===== src/rtl/sram_100_qsys_cpu_oci_dct_pkg.sv =====
// ----------------------------------------------------------------------------
// sram_100_qsys_cpu_oci_dct_pkg
// Shared constants and types for the OCI DCT packer.
//   CODE_W : bits per direct-compression-trace code
//   DEPTH  : codes per full frame
//   BUF_W  : frame buffer width (CODE_W*DEPTH)
//   CNT_W  : width of a code count (holds 0..DEPTH)
//   end_state_e : end-of-test sequencing states RUN -> DRAIN -> DONE
// ----------------------------------------------------------------------------
package sram_100_qsys_cpu_oci_dct_pkg;

    localparam int CODE_W = 2;
    localparam int DEPTH  = 15;
    localparam int BUF_W  = CODE_W * DEPTH;
    localparam int CNT_W  = 4;

    typedef enum logic [1:0] {
        RUN   = 2'd0,
        DRAIN = 2'd1,
        DONE  = 2'd2
    } end_state_e;

endpackage


===== src/rtl/sram_100_qsys_cpu_oci_dct_frame_reg.sv =====
// ----------------------------------------------------------------------------
// sram_100_qsys_cpu_oci_dct_frame_reg
// Single-slot frame register on the output side of the packer.
// Handshake: a frame is transferred on a cycle where o_valid && i_ready.
// o_valid rises on the cycle after i_load and holds until that transfer.
// The caller only asserts i_load when the slot is empty or being drained in
// the same cycle, so a load always overrides the pop (back-to-back frames).
// Ports:
//   clk, reset        : clock, synchronous active-high reset
//   i_load            : capture i_buffer/i_count/i_ovf into the slot
//   i_buffer, i_count : frame contents
//   i_ovf             : frame follows dropped codes
//   i_ready           : downstream accepts the current frame
//   o_valid           : slot holds an unconsumed frame
//   o_buffer, o_count, o_ovf : slot contents
// ----------------------------------------------------------------------------
module sram_100_qsys_cpu_oci_dct_frame_reg
    import sram_100_qsys_cpu_oci_dct_pkg::*;
(
    input  logic             clk,
    input  logic             reset,
    input  logic             i_load,
    input  logic [BUF_W-1:0] i_buffer,
    input  logic [CNT_W-1:0] i_count,
    input  logic             i_ovf,
    input  logic             i_ready,
    output logic             o_valid,
    output logic [BUF_W-1:0] o_buffer,
    output logic [CNT_W-1:0] o_count,
    output logic             o_ovf
);

    logic             r_valid;
    logic [BUF_W-1:0] r_buffer;
    logic [CNT_W-1:0] r_count;
    logic             r_ovf;

    always_ff @(posedge clk) begin
        if (reset) begin
            r_valid  <= 1'b0;
            r_buffer <= '0;
            r_count  <= '0;
            r_ovf    <= 1'b0;
        end else if (i_load) begin
            r_valid  <= 1'b1;
            r_buffer <= i_buffer;
            r_count  <= i_count;
            r_ovf    <= i_ovf;
        end else if (r_valid && i_ready) begin
            r_valid  <= 1'b0;
        end
    end

    assign o_valid  = r_valid;
    assign o_buffer = r_buffer;
    assign o_count  = r_count;
    assign o_ovf    = r_ovf;

endmodule


===== src/rtl/sram_100_qsys_cpu_oci_dct_packer.sv =====
// ----------------------------------------------------------------------------
// sram_100_qsys_cpu_oci_dct_packer
// Packs 2-bit DCT codes into a 30-bit live buffer (newest code in [1:0]) and
// closes frames into a single-slot valid/ready frame register. Also sequences
// the end of test: RUN -> DRAIN (end_req) -> DONE (everything drained).
// Input handshake : a code is taken on a cycle where in_valid && in_ready.
// Output handshake: a frame is taken on a cycle where out_valid && out_ready.
// Optional feature macro: DCT_OVERFLOW_MARK_EN
//   defined   : in_ready stays high in RUN; codes that arrive while stalled are
//               dropped and flagged on out_ovf of the next frame.
//   undefined : stalled codes are backpressured; out_ovf is always 0.
// Ports:
//   clk, reset          : clock, synchronous active-high reset
//   in_valid, in_code   : incoming DCT code
//   in_ready            : code accepted this cycle when in_valid
//   flush               : close a partial frame
//   end_req             : one-cycle end-of-simulation pulse
//   dct_buffer          : live accumulation buffer
//   dct_count           : live number of codes
//   out_valid/out_ready : frame handshake
//   out_buffer          : frame codes, unused MSBs zero
//   out_count           : codes in frame, 1..15
//   out_ovf             : frame follows dropped codes
//   test_ending         : high from end_req until the end
//   test_has_ended      : sticky, final frame drained
// ----------------------------------------------------------------------------
module sram_100_qsys_cpu_oci_dct_packer
    import sram_100_qsys_cpu_oci_dct_pkg::*;
(
    input  logic              clk,
    input  logic              reset,
    input  logic              in_valid,
    input  logic [CODE_W-1:0] in_code,
    output logic              in_ready,
    input  logic              flush,
    input  logic              end_req,
    output logic [BUF_W-1:0]  dct_buffer,
    output logic [CNT_W-1:0]  dct_count,
    output logic              out_valid,
    input  logic              out_ready,
    output logic [BUF_W-1:0]  out_buffer,
    output logic [CNT_W-1:0]  out_count,
    output logic              out_ovf,
    output logic              test_ending,
    output logic              test_has_ended
);

    end_state_e       r_state;
    logic [BUF_W-1:0] r_buf;
    logic [CNT_W-1:0] r_cnt;
    logic             r_close_pend;
    logic             r_test_ending;
    logic             r_test_has_ended;

    logic             w_run;
    logic             w_stall;
    logic             w_can_load;
    logic             w_accept;
    logic [CNT_W-1:0] w_cnt_nxt;
    logic [BUF_W-1:0] w_buf_nxt;
    logic             w_close_evt;
    logic             w_close;
    logic             w_load;
    logic             w_load_ovf;

    assign w_run      = (r_state == RUN);
    // One more code would fill the buffer, but its frame could not be loaded.
    assign w_stall    = (r_cnt == CNT_W'(DEPTH - 1)) && out_valid && !out_ready;
    assign w_can_load = !out_valid || out_ready;

`ifdef DCT_OVERFLOW_MARK_EN
    logic w_drop;
    logic r_ovf;

    assign in_ready   = w_run;
    assign w_accept   = in_valid && w_run && !w_stall;
    assign w_drop     = in_valid && w_run && w_stall;
    assign w_load_ovf = r_ovf;

    // Sticky drop flag; handed to the next loaded frame, then restarted.
    always_ff @(posedge clk) begin
        if (reset) begin
            r_ovf <= 1'b0;
        end else if (w_load) begin
            r_ovf <= w_drop;
        end else if (w_drop) begin
            r_ovf <= 1'b1;
        end
    end
`else
    assign in_ready   = w_run && !w_stall;
    assign w_accept   = in_valid && in_ready;
    assign w_load_ovf = 1'b0;
`endif

    assign w_cnt_nxt = r_cnt + CNT_W'(w_accept);
    assign w_buf_nxt = w_accept ? {r_buf[BUF_W-CODE_W-1:0], in_code} : r_buf;

    // Outside RUN every leftover code must be flushed out, so draining acts
    // as a continuous flush. A close that could not load is remembered so a
    // partial frame still closes once the slot frees.
    assign w_close_evt = flush || (end_req && w_run) || !w_run || r_close_pend;
    assign w_close     = (w_cnt_nxt == CNT_W'(DEPTH)) ||
                         (w_close_evt && (w_cnt_nxt != '0));
    assign w_load      = w_close && w_can_load;

    always_ff @(posedge clk) begin
        if (reset) begin
            r_buf        <= '0;
            r_cnt        <= '0;
            r_close_pend <= 1'b0;
        end else if (w_load) begin
            r_buf        <= '0;
            r_cnt        <= '0;
            r_close_pend <= 1'b0;
        end else begin
            r_buf        <= w_buf_nxt;
            r_cnt        <= w_cnt_nxt;
            r_close_pend <= w_close;
        end
    end

    // End-of-test FSM with registered status outputs.
    always_ff @(posedge clk) begin
        if (reset) begin
            r_state          <= RUN;
            r_test_ending    <= 1'b0;
            r_test_has_ended <= 1'b0;
        end else begin
            case (r_state)
                RUN: begin
                    if (end_req) begin
                        r_state       <= DRAIN;
                        r_test_ending <= 1'b1;
                    end
                end
                DRAIN: begin
                    if ((r_cnt == '0) && !out_valid) begin
                        r_state          <= DONE;
                        r_test_has_ended <= 1'b1;
                    end
                end
                DONE: begin
                    r_state <= DONE;
                end
                default: begin
                    r_state <= RUN;
                end
            endcase
        end
    end

    sram_100_qsys_cpu_oci_dct_frame_reg u_frame_reg (
        .clk      (clk),
        .reset    (reset),
        .i_load   (w_load),
        .i_buffer (w_buf_nxt),
        .i_count  (w_cnt_nxt),
        .i_ovf    (w_load_ovf),
        .i_ready  (out_ready),
        .o_valid  (out_valid),
        .o_buffer (out_buffer),
        .o_count  (out_count),
        .o_ovf    (out_ovf)
    );

    assign dct_buffer     = r_buf;
    assign dct_count      = r_cnt;
    assign test_ending    = r_test_ending;
    assign test_has_ended = r_test_has_ended;

endmodule

===== config.mk =====
export PLATFORM = asap7
export DESIGN_NAME = sram_100_qsys_cpu_oci_dct_packer
export DESIGN_NICKNAME = d
export VERILOG_FILES = /design/src/rtl/sram_100_qsys_cpu_oci_dct_pkg.sv /design/src/rtl/sram_100_qsys_cpu_oci_dct_frame_reg.sv /design/src/rtl/sram_100_qsys_cpu_oci_dct_packer.sv
export SDC_FILE = /design/constraint.sdc
export NUM_CORES = 1
export LEC_CHECK = 0
export BUFFER_PORTS_ARGS = -buffer_cell BUFx2_ASAP7_75t_R
export CAP_MARGIN = 20
export CORE_UTILIZATION = 57
export CORNER = WC
export CTS_BUF_LIST = BUFx4_ASAP7_75t_R
export DETAILED_ROUTE_END_ITERATION = 10
export GPL_ROUTABILITY_DRIVEN = 1
export PLACE_DENSITY = 0.89
export SLEW_MARGIN = 20
export SYNTH_ARGS = -nofsm -noshare
export SYNTH_HDL_FRONTEND = slang
export SYNTH_HIERARCHICAL = 1
export SYNTH_MINIMUM_KEEP_SIZE = 0
export SYNTH_SLANG_ARGS = --single-unit
export TNS_END_PERCENT = 10

===== constraint.sdc =====
# times in ps, capacitances in fF
create_clock -name clk -period 509 [get_ports clk]
set_input_delay 50.9 -clock clk [delete_from_list [all_inputs] [get_ports clk]]
set_output_delay 50.9 -clock clk [all_outputs]
set_load 2 [all_outputs]

# Word level (Yosys, flattened, before mapping)
# Index checks and enable logic that the tools add are counted.
[word_totals] register_bits=74
[classes] add_sub_neg=1 n_eq_ne=6 mux=6 n_reduce_logical=26
[op_table] op="two-way mux 30 bit" count=1
[op_table] op="logical AND 1 bit" count=9
[op_table] op="== test 4 bit, second input constant" count=2
[op_table] op="case mux 2 bit (3 select lines)" count=1
[op_table] op="AND reduction 2 bit" count=3
[op_table] op="logical OR 1 bit" count=5
[op_table] op="adder 4 x 1 -> 4 bit" count=1
[op_table] op="logical NOT 1 bit" count=4
[op_table] op="logical NOT 4 bit" count=1
[op_table] op="two-way mux 2 bit" count=2
[op_table] op="!= test 2 bit, second input constant" count=2
[op_table] op="nonzero test 4 bit" count=1
[op_table] op="== test 2 x 1 -> 1 bit, second input constant" count=1
[op_table] op="== test 2 bit, second input constant" count=1
[op_table] op="logical NOT 2 bit" count=1
[op_table] op="two-way mux 1 bit" count=2
[op_table] op="nonzero test 2 bit" count=1
[op_table] op="OR reduction 2 bit" count=1

# Logic depth before layout (Yosys ltp)
# Gate-level depths: netlist of the first run.
[logic_depth] ltp_word=12 ltp_mapped=9 ltp_nobuf=7

# Modules after synthesis
# The synthesis of the first run kept the hierarchy.
[modules_own_cells] mod="sram_100_qsys_cpu_oci_dct_packer" n_inst=1 cells_per_inst=223 area_per_inst_um2=28.314 seq_area_each_um2=11.372
[modules_own_cells] mod="sram_100_qsys_cpu_oci_dct_frame_reg" n_inst=1 cells_per_inst=191 area_per_inst_um2=24.247 seq_area_each_um2=10.498

# Least setup slack after synthesis of the first run
# OpenSTA, ideal clock, no wires.
[synth_path] path_kind="reg-to-reg" from="reg r_state[0]" to="reg u_frame_reg.r_buffer[0] (netlist: u_frame_reg/o_buffer[0])" setup_ps=28.2 t_arrival_ps=461.1 slack_ps=19.7 stages_incl_launch_ff=10 n_path_buf=3 synth_period_minus_slack_ps=489.3 path_cell_list="DFFHQNx1 -> AND3x1 -> BUFx6f -> OR5x1 -> OA211x2 -> AO21x1 -> BUFx12f -> BUFx6f -> NOR2x1 -> OA21x2"
[synth_between] elab_chain_cells=8
[synth_lines] item="start, declared" line_no="sram_100_qsys_cpu_oci_dct_packer.sv:48" source="end_state_e r_state;"
[synth_lines] item="start signal, assigned" line_no="sram_100_qsys_cpu_oci_dct_packer.sv:126" source="r_state <= RUN;"
[synth_lines] item="start signal, assigned" line_no="sram_100_qsys_cpu_oci_dct_packer.sv:133" source="r_state <= DRAIN;"
[synth_lines] item="start signal, assigned" line_no="sram_100_qsys_cpu_oci_dct_packer.sv:139" source="r_state <= DONE;"
[synth_lines] item="logical NOT 2 bit (*)" line_no="sram_100_qsys_cpu_oci_dct_packer.sv:66" source="assign w_run = (r_state == RUN);"
[synth_lines] item="logical AND 1 bit (on tied branches)" line_no="sram_100_qsys_cpu_oci_dct_packer.sv:91, sram_100_qsys_cpu_oci_dct_packer.sv:102"
[synth_lines] item="logical AND 1 bit / logical OR 1 bit (equally long branches)" line_no="sram_100_qsys_cpu_oci_dct_packer.sv:92, sram_100_qsys_cpu_oci_dct_packer.sv:102"
[synth_lines] item="adder 4 x 1 -> 4 bit / logical OR 1 bit (equally long branches)" line_no="sram_100_qsys_cpu_oci_dct_packer.sv:96, sram_100_qsys_cpu_oci_dct_packer.sv:102"
[synth_lines] item="nonzero test 4 bit / logical OR 1 bit (equally long branches)" line_no="sram_100_qsys_cpu_oci_dct_packer.sv:104, sram_100_qsys_cpu_oci_dct_packer.sv:102"
[synth_lines] item="logical AND 1 bit" line_no="sram_100_qsys_cpu_oci_dct_packer.sv:104" source="(w_close_evt && (w_cnt_nxt != '0));"
[synth_lines] item="logical OR 1 bit (*)" line_no="sram_100_qsys_cpu_oci_dct_packer.sv:103" source="assign w_close = (w_cnt_nxt == CNT_W'(DEPTH)) ||"
[synth_lines] item="logical AND 1 bit (*)" line_no="sram_100_qsys_cpu_oci_dct_packer.sv:105" source="assign w_load = w_close && w_can_load;"
[synth_lines] item="named net w_load" line_no="sram_100_qsys_cpu_oci_dct_packer.sv:63" source="logic w_load;"
[synth_lines] item="end signal, assigned" line_no="sram_100_qsys_cpu_oci_dct_frame_reg.sv:46" source="r_buffer <= i_buffer;"
[synth_lines] item="end, declared" line_no="sram_100_qsys_cpu_oci_dct_frame_reg.sv:34" source="logic [BUF_W-1:0] r_buffer;"
# Mark *: on every way through the listed nets, which the timed path passes. The rest lies on a longest branch.
# A chain may end at the register's enable or synchronous reset.

# Final worst setup path of the first run
[layout_path] from="reg r_state[0]" to="reg u_frame_reg.r_buffer[17] (netlist: u_frame_reg/o_buffer[17])"
[layout_rtl] item="logical NOT 2 bit" line_no="sram_100_qsys_cpu_oci_dct_packer.sv:66"
[layout_rtl] item="logical AND 1 bit" line_no="sram_100_qsys_cpu_oci_dct_packer.sv:91" source="assign in_ready = w_run && !w_stall;"
[layout_rtl] item="logical AND 1 bit" line_no="sram_100_qsys_cpu_oci_dct_packer.sv:92" source="assign w_accept = in_valid && in_ready;"
[layout_rtl] item="two-way mux 30 bit" line_no="sram_100_qsys_cpu_oci_dct_packer.sv:97" source="assign w_buf_nxt = w_accept ? {r_buf[BUF_W-CODE_W-1:0], in_code} : r_buf;"
[layout_rtl] item="named net w_buf_nxt[17]" line_no="sram_100_qsys_cpu_oci_dct_packer.sv:60" source="logic [BUF_W-1:0] w_buf_nxt;"
# The timed path passes the listed nets, and every way through them passes these cells.

==> results of run 1 <==
## state kept, by name (all words and copies together) (netlist names)
register / count
dct_count: 4
u_frame_reg/o_buffer: 30
test_has_ended: 1
u_frame_reg/o_valid: 1
dct_buffer: 30
test_ending: 1
u_frame_reg/o_count: 4
r_close_pend: 1
u_frame_reg/o_ovf: 1
r_state: 2
## cell type report
cell class,instances,area share (%)
multi-input combinational,233,39.93
inverter,81,5.951
clock buffer,12,2.049
timing repair buffer,92,11.61
sequential,75,36.59
tie,1,0.07317
tap,70,3.415
clock inverter,4,0.3902
## power by group
group	switching (uW)	internal [uW]
combinational	60.8	61.7
clock	44.9	34.6
sequential	7.26	161
## cells in the final DEF, fill, tap and decap left out, types with 3 or more instances in the layout
cell,count
AND2x2,37
AND2x4,34
AND3x1,7
AO21x1,32
BUFx2,88
BUFx4,12
DFFHQNx1,75
INVx1,80
INVx2,5
NOR2x1,37
OA21x2,66
OR3x1,3
## stage by stage
step	instances	power [uW]	util [%]
5_1_grt	568	383.2	66.18
3_5_place_dp	549	297.6	64.25
2_1_floorplan	414	287.1	-
3_3_place_gp	549	296.0	64.25
4_1_cts	568	372.2	66.15
6_report	568	371.5	66.18
## kinds of logic after synthesis
group / synth area share, %
xor gates and xnor gates: 0.6103
and+or+nand+nor: 25.13
DFF: 41.61
buffers and inverters: 12.93
other: 0.08322
AOI/OAI and AO/OA: 19.64
## worst min-delay path: cells and delay by family
kind	cells	cell delay, ps
AO/OA/AOI/OAI	1	18
buffers and inverters	2	51
## per-layer routing
| metal | wire length, um | up-vias | part of all wire (%) |
|---|---|---|---|
| M1 | - | 1426 | - |
| M2 | 329 | 1811 | 37 |
| M3 | 428 | 184 | 48 |
| M4 | 85 | 55 | 9.6 |
| M5 | 42 | 0 | 4.7 |
| M6 | 0 | 0 | 0 |
| M7 | 0 | - | 0 |
## worst paths after layout
check	start	end	slack [ps]	cells past startpoint
hold / removal	reset	r_close_pend$_SDFF_PP0_	9	3
setup reg to reg	r_state[0]$_SDFFE_PP0P_	u_frame_reg/o_buffer[17]$_SDFFE_PP0P_	16	7
hold reg to reg	test_has_ended$_SDFFE_PP0P_	test_has_ended$_SDFFE_PP0P_	103	2
setup / recovery	r_state[0]$_SDFFE_PP0P_	u_frame_reg/o_buffer[17]$_SDFFE_PP0P_	16	7
## timing repair
item                       4_1_cts  5_1_grt
gates resized for setup          3        2
setup buffers                    2        0
setup endpoints to repair        1        1
hold endpoints to repair         1        0
hold buffers                     1        0
==> results.md, run 1 <==
- Worst Path Arrival: roughly 580 ps
- IO Pins: 81
- GRT Max-Usage Layer: M2
- Predominant post-synthesis flop cell: DFFHQNx1
- Filler instances: ~470
- Nets: roughly 500
- Die ar.: 134.6 um2
- All-layer global routing usage: ~8.3%
- Register area share after synthesis: between 40% and 50%
- DP HPWL: roughly 630 um
- DR vias/cell: just over 6
- Synth area leader: DFFHQNx1
- 1st-iter DRT viols: 127
- H-tree levels: 3
- DR WL/cell: 1.558 um
- Die X: 11.60 um
- Routability cong.: 0.5220
- Pwr Density: roughly 6200 nW/um2
- CTS tree: built
- Top cell type's share of synthesized area: 41.61%
- Most common cell in the synthesized netlist: INVx1
- Min Hold Slack: between 9 and 10 ps
- Gr ovfl total: 0
- Post-Syn Area per Cell: roughly 0.13 um2
- Leak: 0.8901 uW
- Setup slack after layout: about 16 ps
- Setup crit end kind: register
- M2 GRT Util: between 10% and 20%
- M3 Use GR: around 16%
- Critical Path Source Type: register
- Clock-pin transition on the worst setup and hold timing paths: roughly 32 ps
- DRT Pass-1 Iters: 3
- Inserted Clock Buffers: 9
- Syn Inst Count: 414
- DR vias: approximately 3500
- Final clock skew: around 6.5 ps
- CP max-delay cell: BUFx2
- CP Class: reg -> reg
- CP peak stage delay: approximately 100 ps
- Pre-CTS setup slack: roughly 24 ps
- Syn nets: between 400 and 500
- Vias in the first global route: 3318
- Die height: 11.60 um
- Yosys warns: 33
- Worst-Skew Late Latency: 91 ps
- Most frequent cells after synthesis: 81 x INVx1, 75 x DFFHQNx1, 66 x OA21x2, 37 x AND2x2, 37 x NOR2x1
- Share of cells above drive strength 1: 50.60%
- Worst-margin pin slew: slightly above 200 ps
- Critical path's top delay family: buffers and inverters
- Area grow syn2layout: 13.73%
- Global-route wire length before repair: approximately 1500 um
- Crit path cell chain: AND3x1 > BUFx2 > NAND2x1 > BUFx2 > OA21x2 > AND2x2 > OA21x2
- FFs w/ async S/R, synth: 0%
- Post-place instance area: 58.03 um2
- CP max FO: 32
- PortBufs: 80
- CTS sink cnt: between 70 and 80
- Cell variety after synth: 25
- Largest net degree at the start of global routing: 40
- Run status: complete, no violations
- CTS root buffer: BUFx4
- # diodes: 0
- Worst path bufs/invs: 2
- Final Hold Fails: 0
- Synth area leaders: DFFHQNx1 42%, OA21x2 13%, AND2x4 9.4%, INVx1 6.7%, AND2x2 6.2%
- Fmax: between 2000 and 2500 MHz
- RSZ-0062 raised after global routing: no
- Slew HR: 36.57%
- Drc violations: 0
- Area occupied by multi-input gates: ~24 um2
- Site Rows: 35
- DRT antenna net count: 0
- Final number of max-transition violations: 0
- Core ar.: 90.32 um2
- Peak VDD IR: around 0.0022 V
- Setup TNS Final: 0 ps
- Register area: about 22 um2
- Final worst-path cycle share: between 90 and 100%
- CP required: approximately 590 ps
- Initial Utilization: 58.19%
- Global Route M4 Usage: 3.518%
- MaxCap Viol Count: 0
- Final setup viols: 0
- Final Critical Period: roughly 500 ps
- Design area: between 50 and 60 um2
- Synth Cell Area: 52.56 um2
- Post-Route WL: around 890 um
- Max Root-Sink Buffers: 2
- Worst hold path type: in -> reg
- Yosys reg bits: 75
Power figures use the tool's default switching activity.
==> inputs of run 2 (changes only) <==
Settings changed: CORE_UTILIZATION 57 to 58, PLACE_DENSITY 0.89 to 0.9, SLEW_MARGIN 20 to 0, SYNTH_HIERARCHICAL 1 to not set, SYNTH_MINIMUM_KEEP_SIZE 0 to not set.
==> run 2 against run 1 <==
Combinational power barely moved. Critical endpoint is now u_frame_reg.o_buffer[19]$_SDFFE_PP0P_. Clock skew is 0.18 ps lower. Via count grew 2.5%. Sequential power about the same. Sequential cell count fell by 1. Largest cell class unchanged. Sequential share of layout area fell by 1.5 points. Total power up 0.44%.
==> results.md, run 2 <==
- Filler instances: 474 (+1.9%)
- DR WL/cell: 1.713 um (+10%)
- Critical Path Source Type: register
- Synth area leaders: DFFHQNx1 40%, AND2x2 11%, NOR3x1 6.5%, NAND2x2 6.2%, INVx1 5.9%
- Hold path depth: 3 (unchanged)
- Die height: 11.69 um (+0.78%)
- Area occupied by multi-input gates: 26.73 um2 (+12%)
- Worst Min Path Start: end_req
- Global-route wire length before repair: 1559 um (+5.9%)
- DR vias/cell: 6.384 (+4.3%)
- Final clock skew: 6.286 ps (-0.1813 ps)
- Clk pwr share: 21.2% (-0.2 points)
- CP Class: reg -> reg
- DRT Pass-1 Iters: 4 (+1)
- Die ar.: 136.7 um2 (+1.6%)
- Commonest non-fill, non-tap cell in the layout: BUFx2
- Worst hold path type: in -> reg
- CP required: 580 ps (-14 ps)
- Run status: complete, no violations
- Area grow syn2layout: 12.73%
- Worst-margin pin slew: 200.8 ps (-2.168 ps)
- Non-filler cells, final: 558 (-1.8%)
- Final Util: 67.26% (+1.1 points)
- Drc violations: 0 (unchanged)
- Yosys warns: 1 (-97%)
- IO Pins: 81 (unchanged)
- Setup slack after layout: 39.58 ps (+23.91 ps)
- Max Root-Sink Buffers: 2 (unchanged)
- CP max FO: 30 (-6.3%)
- Switching power: 128.6 uW (+14%)
- Post-place instance area: 59.98 um2 (+3.4%)
- Largest net degree at the start of global routing: 37 (-7.5%)
- Peak VDD IR: 0.002299 V (+2.7%)
- CTS root buffer: BUFx4
- Die X: 11.69 um (+0.78%)
- Final number of max-transition violations: 0 (unchanged)
- Design area: 61.44 um2 (+2.8%)
- CTS tree: built
- Clock-pin transition on the worst setup and hold timing paths: 37 ps (+4 ps)
- All-layer global routing usage: 8.729% (+0.42 points)
- DR vias: 3562 (+2.5%)
- Register area share after synthesis: 39.59% (-2.0 points)
- Vias in the first global route: 3537 (+6.6%)
- Hold-critical path endpoint: r_state[0]$_SDFFE_PP0P_
- PortBufs: 79 (-1.3%)
- Worst-Skew Late Latency: 92 ps (+2 ps)
- Final Hold Fails: 0 (unchanged)
- Gate power share: 32.8% (-0.4 points)
- Cell variety after synth: 31 (+24%)
- CTS sink cnt: 74 (-1.3%)
- Most frequent cells after synthesis: 74 x DFFHQNx1, 73 x INVx1, 67 x AND2x2, 30 x OR3x1, 29 x OR4x1
- Setup crit end kind: register
- Leak: 0.7791 uW (-12%)
- Cts hold-fix bufs: 0 (-1)
- Setup TNS Final: 0 ps (unchanged)
- Syn Inst Count: 414 (unchanged)
- Post-Syn Area per Cell: 0.1316 um2 (+3.7%)
- Share of cells above drive strength 1: 43.85% (-6.7 points)
- Synth area leader: DFFHQNx1
- Wire length on M3: 480 um (+12%)
- Pwr Density: 6074 nW/um2 (-2.3%)
- Final setup viols: 0 (unchanged)
- Site Rows: 35 (unchanged)
- 1st-iter DRT viols: 93 (-27%)
- MaxCap Viol Count: 0 (unchanged)
- DRT antenna net count: 0 (unchanged)
- Initial Utilization: 59.66% (+1.5 points)
- Syn nets: 422 (unchanged)
- Inserted Clock Buffers: 9 (unchanged)
- Register area: 21.58 um2 (-1.3%)
- Most common cell in the synthesized netlist: DFFHQNx1
- Routability cong.: 0.5348 (+2.5%)
- M4 routed WL: 88 um (+3.5%)
- Final worst-path cycle share: 92.22% (-4.7 points)
- H-tree levels: 3 (unchanged)
- Final Critical Period: 469.4 ps (-23.91 ps)
- Worst Path Arrival: 540 ps (-38 ps)
- Yosys reg bits: 74 (-1.3%)
- Dpl cells: 542 (-1.3%)
- Post-Route WL: 956 um (+8.0%)
- Synth Cell Area: 54.50 um2 (+3.7%)
- Fmax: 2130 MHz (+5.1%)
- RSZ-0062 raised after global routing: no
- CTS resizes: 0 (-3)
- Gr ovfl total: 0 (unchanged)
- Post-CTS Setup Bufs: 0 (-2)
- Commonest non-fill, non-tap cells in the layout: 82 x BUFx2, 74 x DFFHQNx1, 73 x INVx1
- FFs w/ async S/R, synth: 0% (unchanged)
- R2R Path Start: dct_count[1]$_SDFF_PP0_
- Switch share: 34.47% (+4.1 points)
- Pre-CTS setup slack: 47.63 ps (+23.22 ps)
- Pint: 243.8 uW (-5.4%)
- Top cell type's share of synthesized area: 39.59% (-2.0 points)
- Core ar.: 91.34 um2 (+1.1%)
- Slew HR: 37.24% (+0.68 points)
- DRT M2 WL: 342 um (+4.0%)
- Predominant post-synthesis flop cell: DFFHQNx1
- R2r setup slk: 40 ps (+24 ps)
- Reg2reg path depth: 5 (-2)
- # diodes: 0 (unchanged)
- Flop pwr share: 46.0% (+0.6 points)
- Critical R2R Capture: u_frame_reg.o_buffer[19]$_SDFFE_PP0P_
- Nets: 491 (-2.0%)
- DP HPWL: 688.9 um (+9.2%)
-- run 2: per-stage QoR --
stage | hold slack (ps) | total power (uW)
after floorplan | 84.83 | 282.9
after global placement | 90.78 | 298.0
after detailed placement | 91.67 | 299.8
after CTS | 13.01 | 374.3
after global routing | 10.06 | 384.8
final | 14.07 | 373.2
-- run 2: logic make-up after synthesis --
kind of cell	count (synthesis)	synth area share [%]
and+or+nand+nor	211	42.83
buffers and inverters	102	11.29
DFF	74	39.59
AOI/OAI and AO/OA	23	5.324
xor gates and xnor gates	3	0.8828
other	1	0.08026
-- run 2: worst max-delay path, stage by stage, from the launching register on --
cell and delay [ps]:
DFFHQNx1 115, OR3x1 74, OA31x2 94, AND2x2 66, OR4x1 71, NAND2x2 24
-- run 2: per-layer routing --
| layer | vias to the layer above | global-route usage [%] | part of all wire [%] |
|---|---|---|---|
| M7 | - | 0 | 0 |
| M6 | 0 | 0 | 0 |
| M5 | 0 | 3.378 | 4.7 |
| M4 | 56 | 3.439 | 9.2 |
| M3 | 207 | 18.09 | 50 |
| M2 | 1860 | 17.69 | 36 |
| M1 | 1439 | - | - |
-- run 2: worst max path at each step --
| stage | start | to | slack (ps) | depth (start not counted) |
|---|---|---|---|---|
| after global routing | dct_count[1]$_SDFF_PP0_ | u_frame_reg.o_buffer[17]$_SDFFE_PP0P_ | 29 | 5 |
| after detailed placement | dct_count[1]$_SDFF_PP0_ | u_frame_reg.o_buffer[17]$_SDFFE_PP0P_ | 48 | 5 |
| final | dct_count[1]$_SDFF_PP0_ | u_frame_reg.o_buffer[19]$_SDFFE_PP0P_ | 40 | 5 |
| after CTS | dct_count[1]$_SDFF_PP0_ | u_frame_reg.o_buffer[19]$_SDFFE_PP0P_ | 46 | 5 |
| after global placement | dct_count[1]$_SDFF_PP0_ | u_frame_reg.o_buffer[13]$_SDFFE_PP0P_ | 59 | 5 |
| after floorplan | dct_count[1]$_SDFF_PP0_ | u_frame_reg.o_buffer[10]$_SDFFE_PP0P_ | 83 | 7 |
-- run 2: area by class of cell --
type	instances	area share, %
inverter	74	5.316
tie	1	0.07119
tap	70	3.322
sequential	74	35.12
multi-input combinational	237	43.50
clock inverter	7	0.8780
timing repair buffer	86	10.30
clock buffer	9	1.495
-- run 2: power groups by stage --
stage / clock [uW] / combinational (uW) / sequential (uW)
global route: 84.1 / 128 / 173
global placement: 0 / 121 / 177
floorplan: 0 / 108 / 175
detailed placement: 0 / 122 / 177
CTS: 79.6 / 123 / 172
finish: 79.1 / 122 / 172
==> inputs of run 3 (changes only) <==
Settings changed: BUFFER_PORTS_ARGS -buffer_cell BUFx2_ASAP7_75t_R to -buffer_cell BUFx4_ASAP7_75t_R, MAX_ROUTING_LAYER set to M5.
==> run 3 against run 2 <==
Critical path depth up 1. Sequential share of layout area is 1.4 points lower. Count of clock-buffer cells in the layout rose by 1. Core utilization is 2.7 points higher. Combinational power up 8%. Global-route usage is 2.8 points higher. Register-to-register slack improved by 6 ps. Sequential power is essentially flat. Hold slack better by 11 ps. Largest power group unchanged.
==> results.md, run 3 (synthesis results as in run 2) <==
- Area grow syn2layout: 17.26%
- Worst Path Arrival: 533 ps (-7 ps)
- Gr ovfl total: 0 (unchanged)
- Worst-Skew Late Latency: 91 ps (about the same)
- Filler instances: 485 (+2.3%)
- CTS tree: built
- Final worst-path cycle share: 90.97% (-1.2 points)
- CTS sink cnt: 74 (unchanged)
- Total power: 382.8 uW (+2.6%)
- Share of cells above drive strength 1: 43.97% (+0.11 points)
- CP required: 579 ps (about the same)
- CP Class: reg -> reg
- Setup TNS Final: 0 ps (unchanged)
- Routability cong.: 0.5613 (+5.0%)
- DP HPWL: 708.7 um (+2.9%)
- PortBufs: 79 (unchanged)
- MaxCap Viol Count: 0 (unchanged)
- All-layer global routing usage: 11.52% (+2.8 points)
- Setup crit end kind: register
- DR vias: 3503 (-1.7%)
- Commonest non-fill, non-tap cell in the layout: BUFx4
- Largest net degree at the start of global routing: 60 (+62%)
- DR vias/cell: 6.267 (-1.8%)
- Worst hold path type: in -> reg
- Worst-margin pin slew: 218.8 ps (+18.00 ps)
- Site Rows: 35 (unchanged)
- Post-CTS Setup Bufs: 0 (unchanged)
- Peak VDD IR: 0.002241 V (-2.5%)
- Final Util: 69.96% (+2.7 points)
- Commonest non-fill, non-tap cells in the layout: 89 x BUFx4, 74 x DFFHQNx1, 73 x INVx1
- RSZ-0062 raised after global routing: no
- CTS root buffer: BUFx4
- H-tree levels: 3 (unchanged)
- DRT antenna net count: 0 (unchanged)
- Leak: 0.9027 uW (+16%)
- Cts hold-fix bufs: 0 (unchanged)
- Final clock skew: 5.565 ps (-0.7218 ps)
- Final number of max-transition violations: 0 (unchanged)
- DR WL/cell: 1.742 um (+1.7%)
- Run status: complete, no violations
- Pwr Density: 5990 nW/um2 (-1.4%)
- Vias in the first global route: 3444 (-2.6%)
- DRT Pass-1 Iters: 3 (-1)
- Final Critical Period: 463.1 ps (-6.354 ps)
- Initial Utilization: 59.66% (unchanged)
- Fmax: 2160 MHz (+1.4%)
- Final Hold Fails: 0 (unchanged)
- Inserted Clock Buffers: 9 (unchanged)
- IO Pins: 81 (unchanged)
- Post-Route WL: 974 um (+1.9%)
- CTS resizes: 0 (unchanged)
- 1st-iter DRT viols: 78 (-16%)
- Global-route wire length before repair: 1574 um (+0.96%)
- # diodes: 0 (unchanged)
- Max Root-Sink Buffers: 2 (unchanged)
- Die X: 11.69 um (unchanged)
- Die ar.: 136.7 um2 (unchanged)
- Final setup viols: 0 (unchanged)
- Slew HR: 31.62% (-5.6 points)
- Core ar.: 91.34 um2 (unchanged)
- Drc violations: 0 (unchanged)
- CP max FO: 19 (-37%)
- Nets: 492 (+0.20%)
- Die height: 11.69 um (unchanged)
- Clock-pin transition on the worst setup and hold timing paths: 36 ps (about the same)
- Critical Path Source Type: register
==> run 3: layer usage <==
metal  part of all wire, %  wire, um  up-vias  track usage (%)
M7                       0         0        -                -
M6                       0         0        0                -
M5                     4.4        43        0            3.135
M4                     7.7        75       50            2.616
M3                      49       476      193            17.64
M2                      39       378     1819            19.81
M1                       -         -     1441                -
==> run 3: cell type report <==
type / count / area (um2) / share of cell area, %
clock buffers: 10 / 1.021 / 1.597
clock inverters: 6 / 0.4228 / 0.6616
inverters: 74 / 3.266 / 5.111
multi-input cells: 237 / 26.73 / 41.82
flip-flops and latches: 74 / 21.58 / 33.77
well taps: 70 / 2.041 / 3.194
tie cells: 1 / 0.04374 / 0.06845
repair buffers: 87 / 8.806 / 13.78
==> run 3: path summary, 6_finish.rpt <==
kind | start | endpoint | slack (ps) | cells after the start
setup / recovery | dct_count[2]$_SDFF_PP0_ | u_frame_reg.o_buffer[10]$_SDFFE_PP0P_ | 46 | 6
hold / removal | out_ready | u_frame_reg.o_valid$_SDFFE_PP0P_ | 25 | 3
setup reg to reg | dct_count[2]$_SDFF_PP0_ | u_frame_reg.o_buffer[10]$_SDFFE_PP0P_ | 46 | 6
hold reg to reg | u_frame_reg.o_buffer[23]$_SDFFE_PP0P_ | u_frame_reg.o_buffer[23]$_SDFFE_PP0P_ | 92 | 2
==> run 3: power by group <==
part | internal, uW | switching (uW) | total (uW) | leakage (uW)
registers | 161 | 10.8 | 172 | 0.196
logic | 63.0 | 68.7 | 132 | 0.685
clock network | 31.0 | 47.5 | 78.6 | 0.0225
total | 255 | 127 | 383 | 0.903
==> run 3: metrics by stage <==
stage | std cells | hold slack [ps] | cell area, um2 | setup slack, ps
after CTS | 559 | 23.22 | 63.90 | 46.97
final | 559 | 24.87 | 63.90 | 45.94
after detailed placement | 543 | 92.38 | 62.46 | 52.63
after global routing | 559 | 21.92 | 63.90 | 33.32
after floorplan | 414 | 84.83 | 54.50 | 82.76
after global placement | 543 | 90.84 | 62.46 | 60.04
==> run 3: worst max-delay path, stage by stage, from the launching register on <==
cell	delay [ps]
DFFHQNx1	114
NOR3x1	52
AO32x1	62
AO211x2	44
BUFx2	63
OR4x1	79
NAND2x2	24
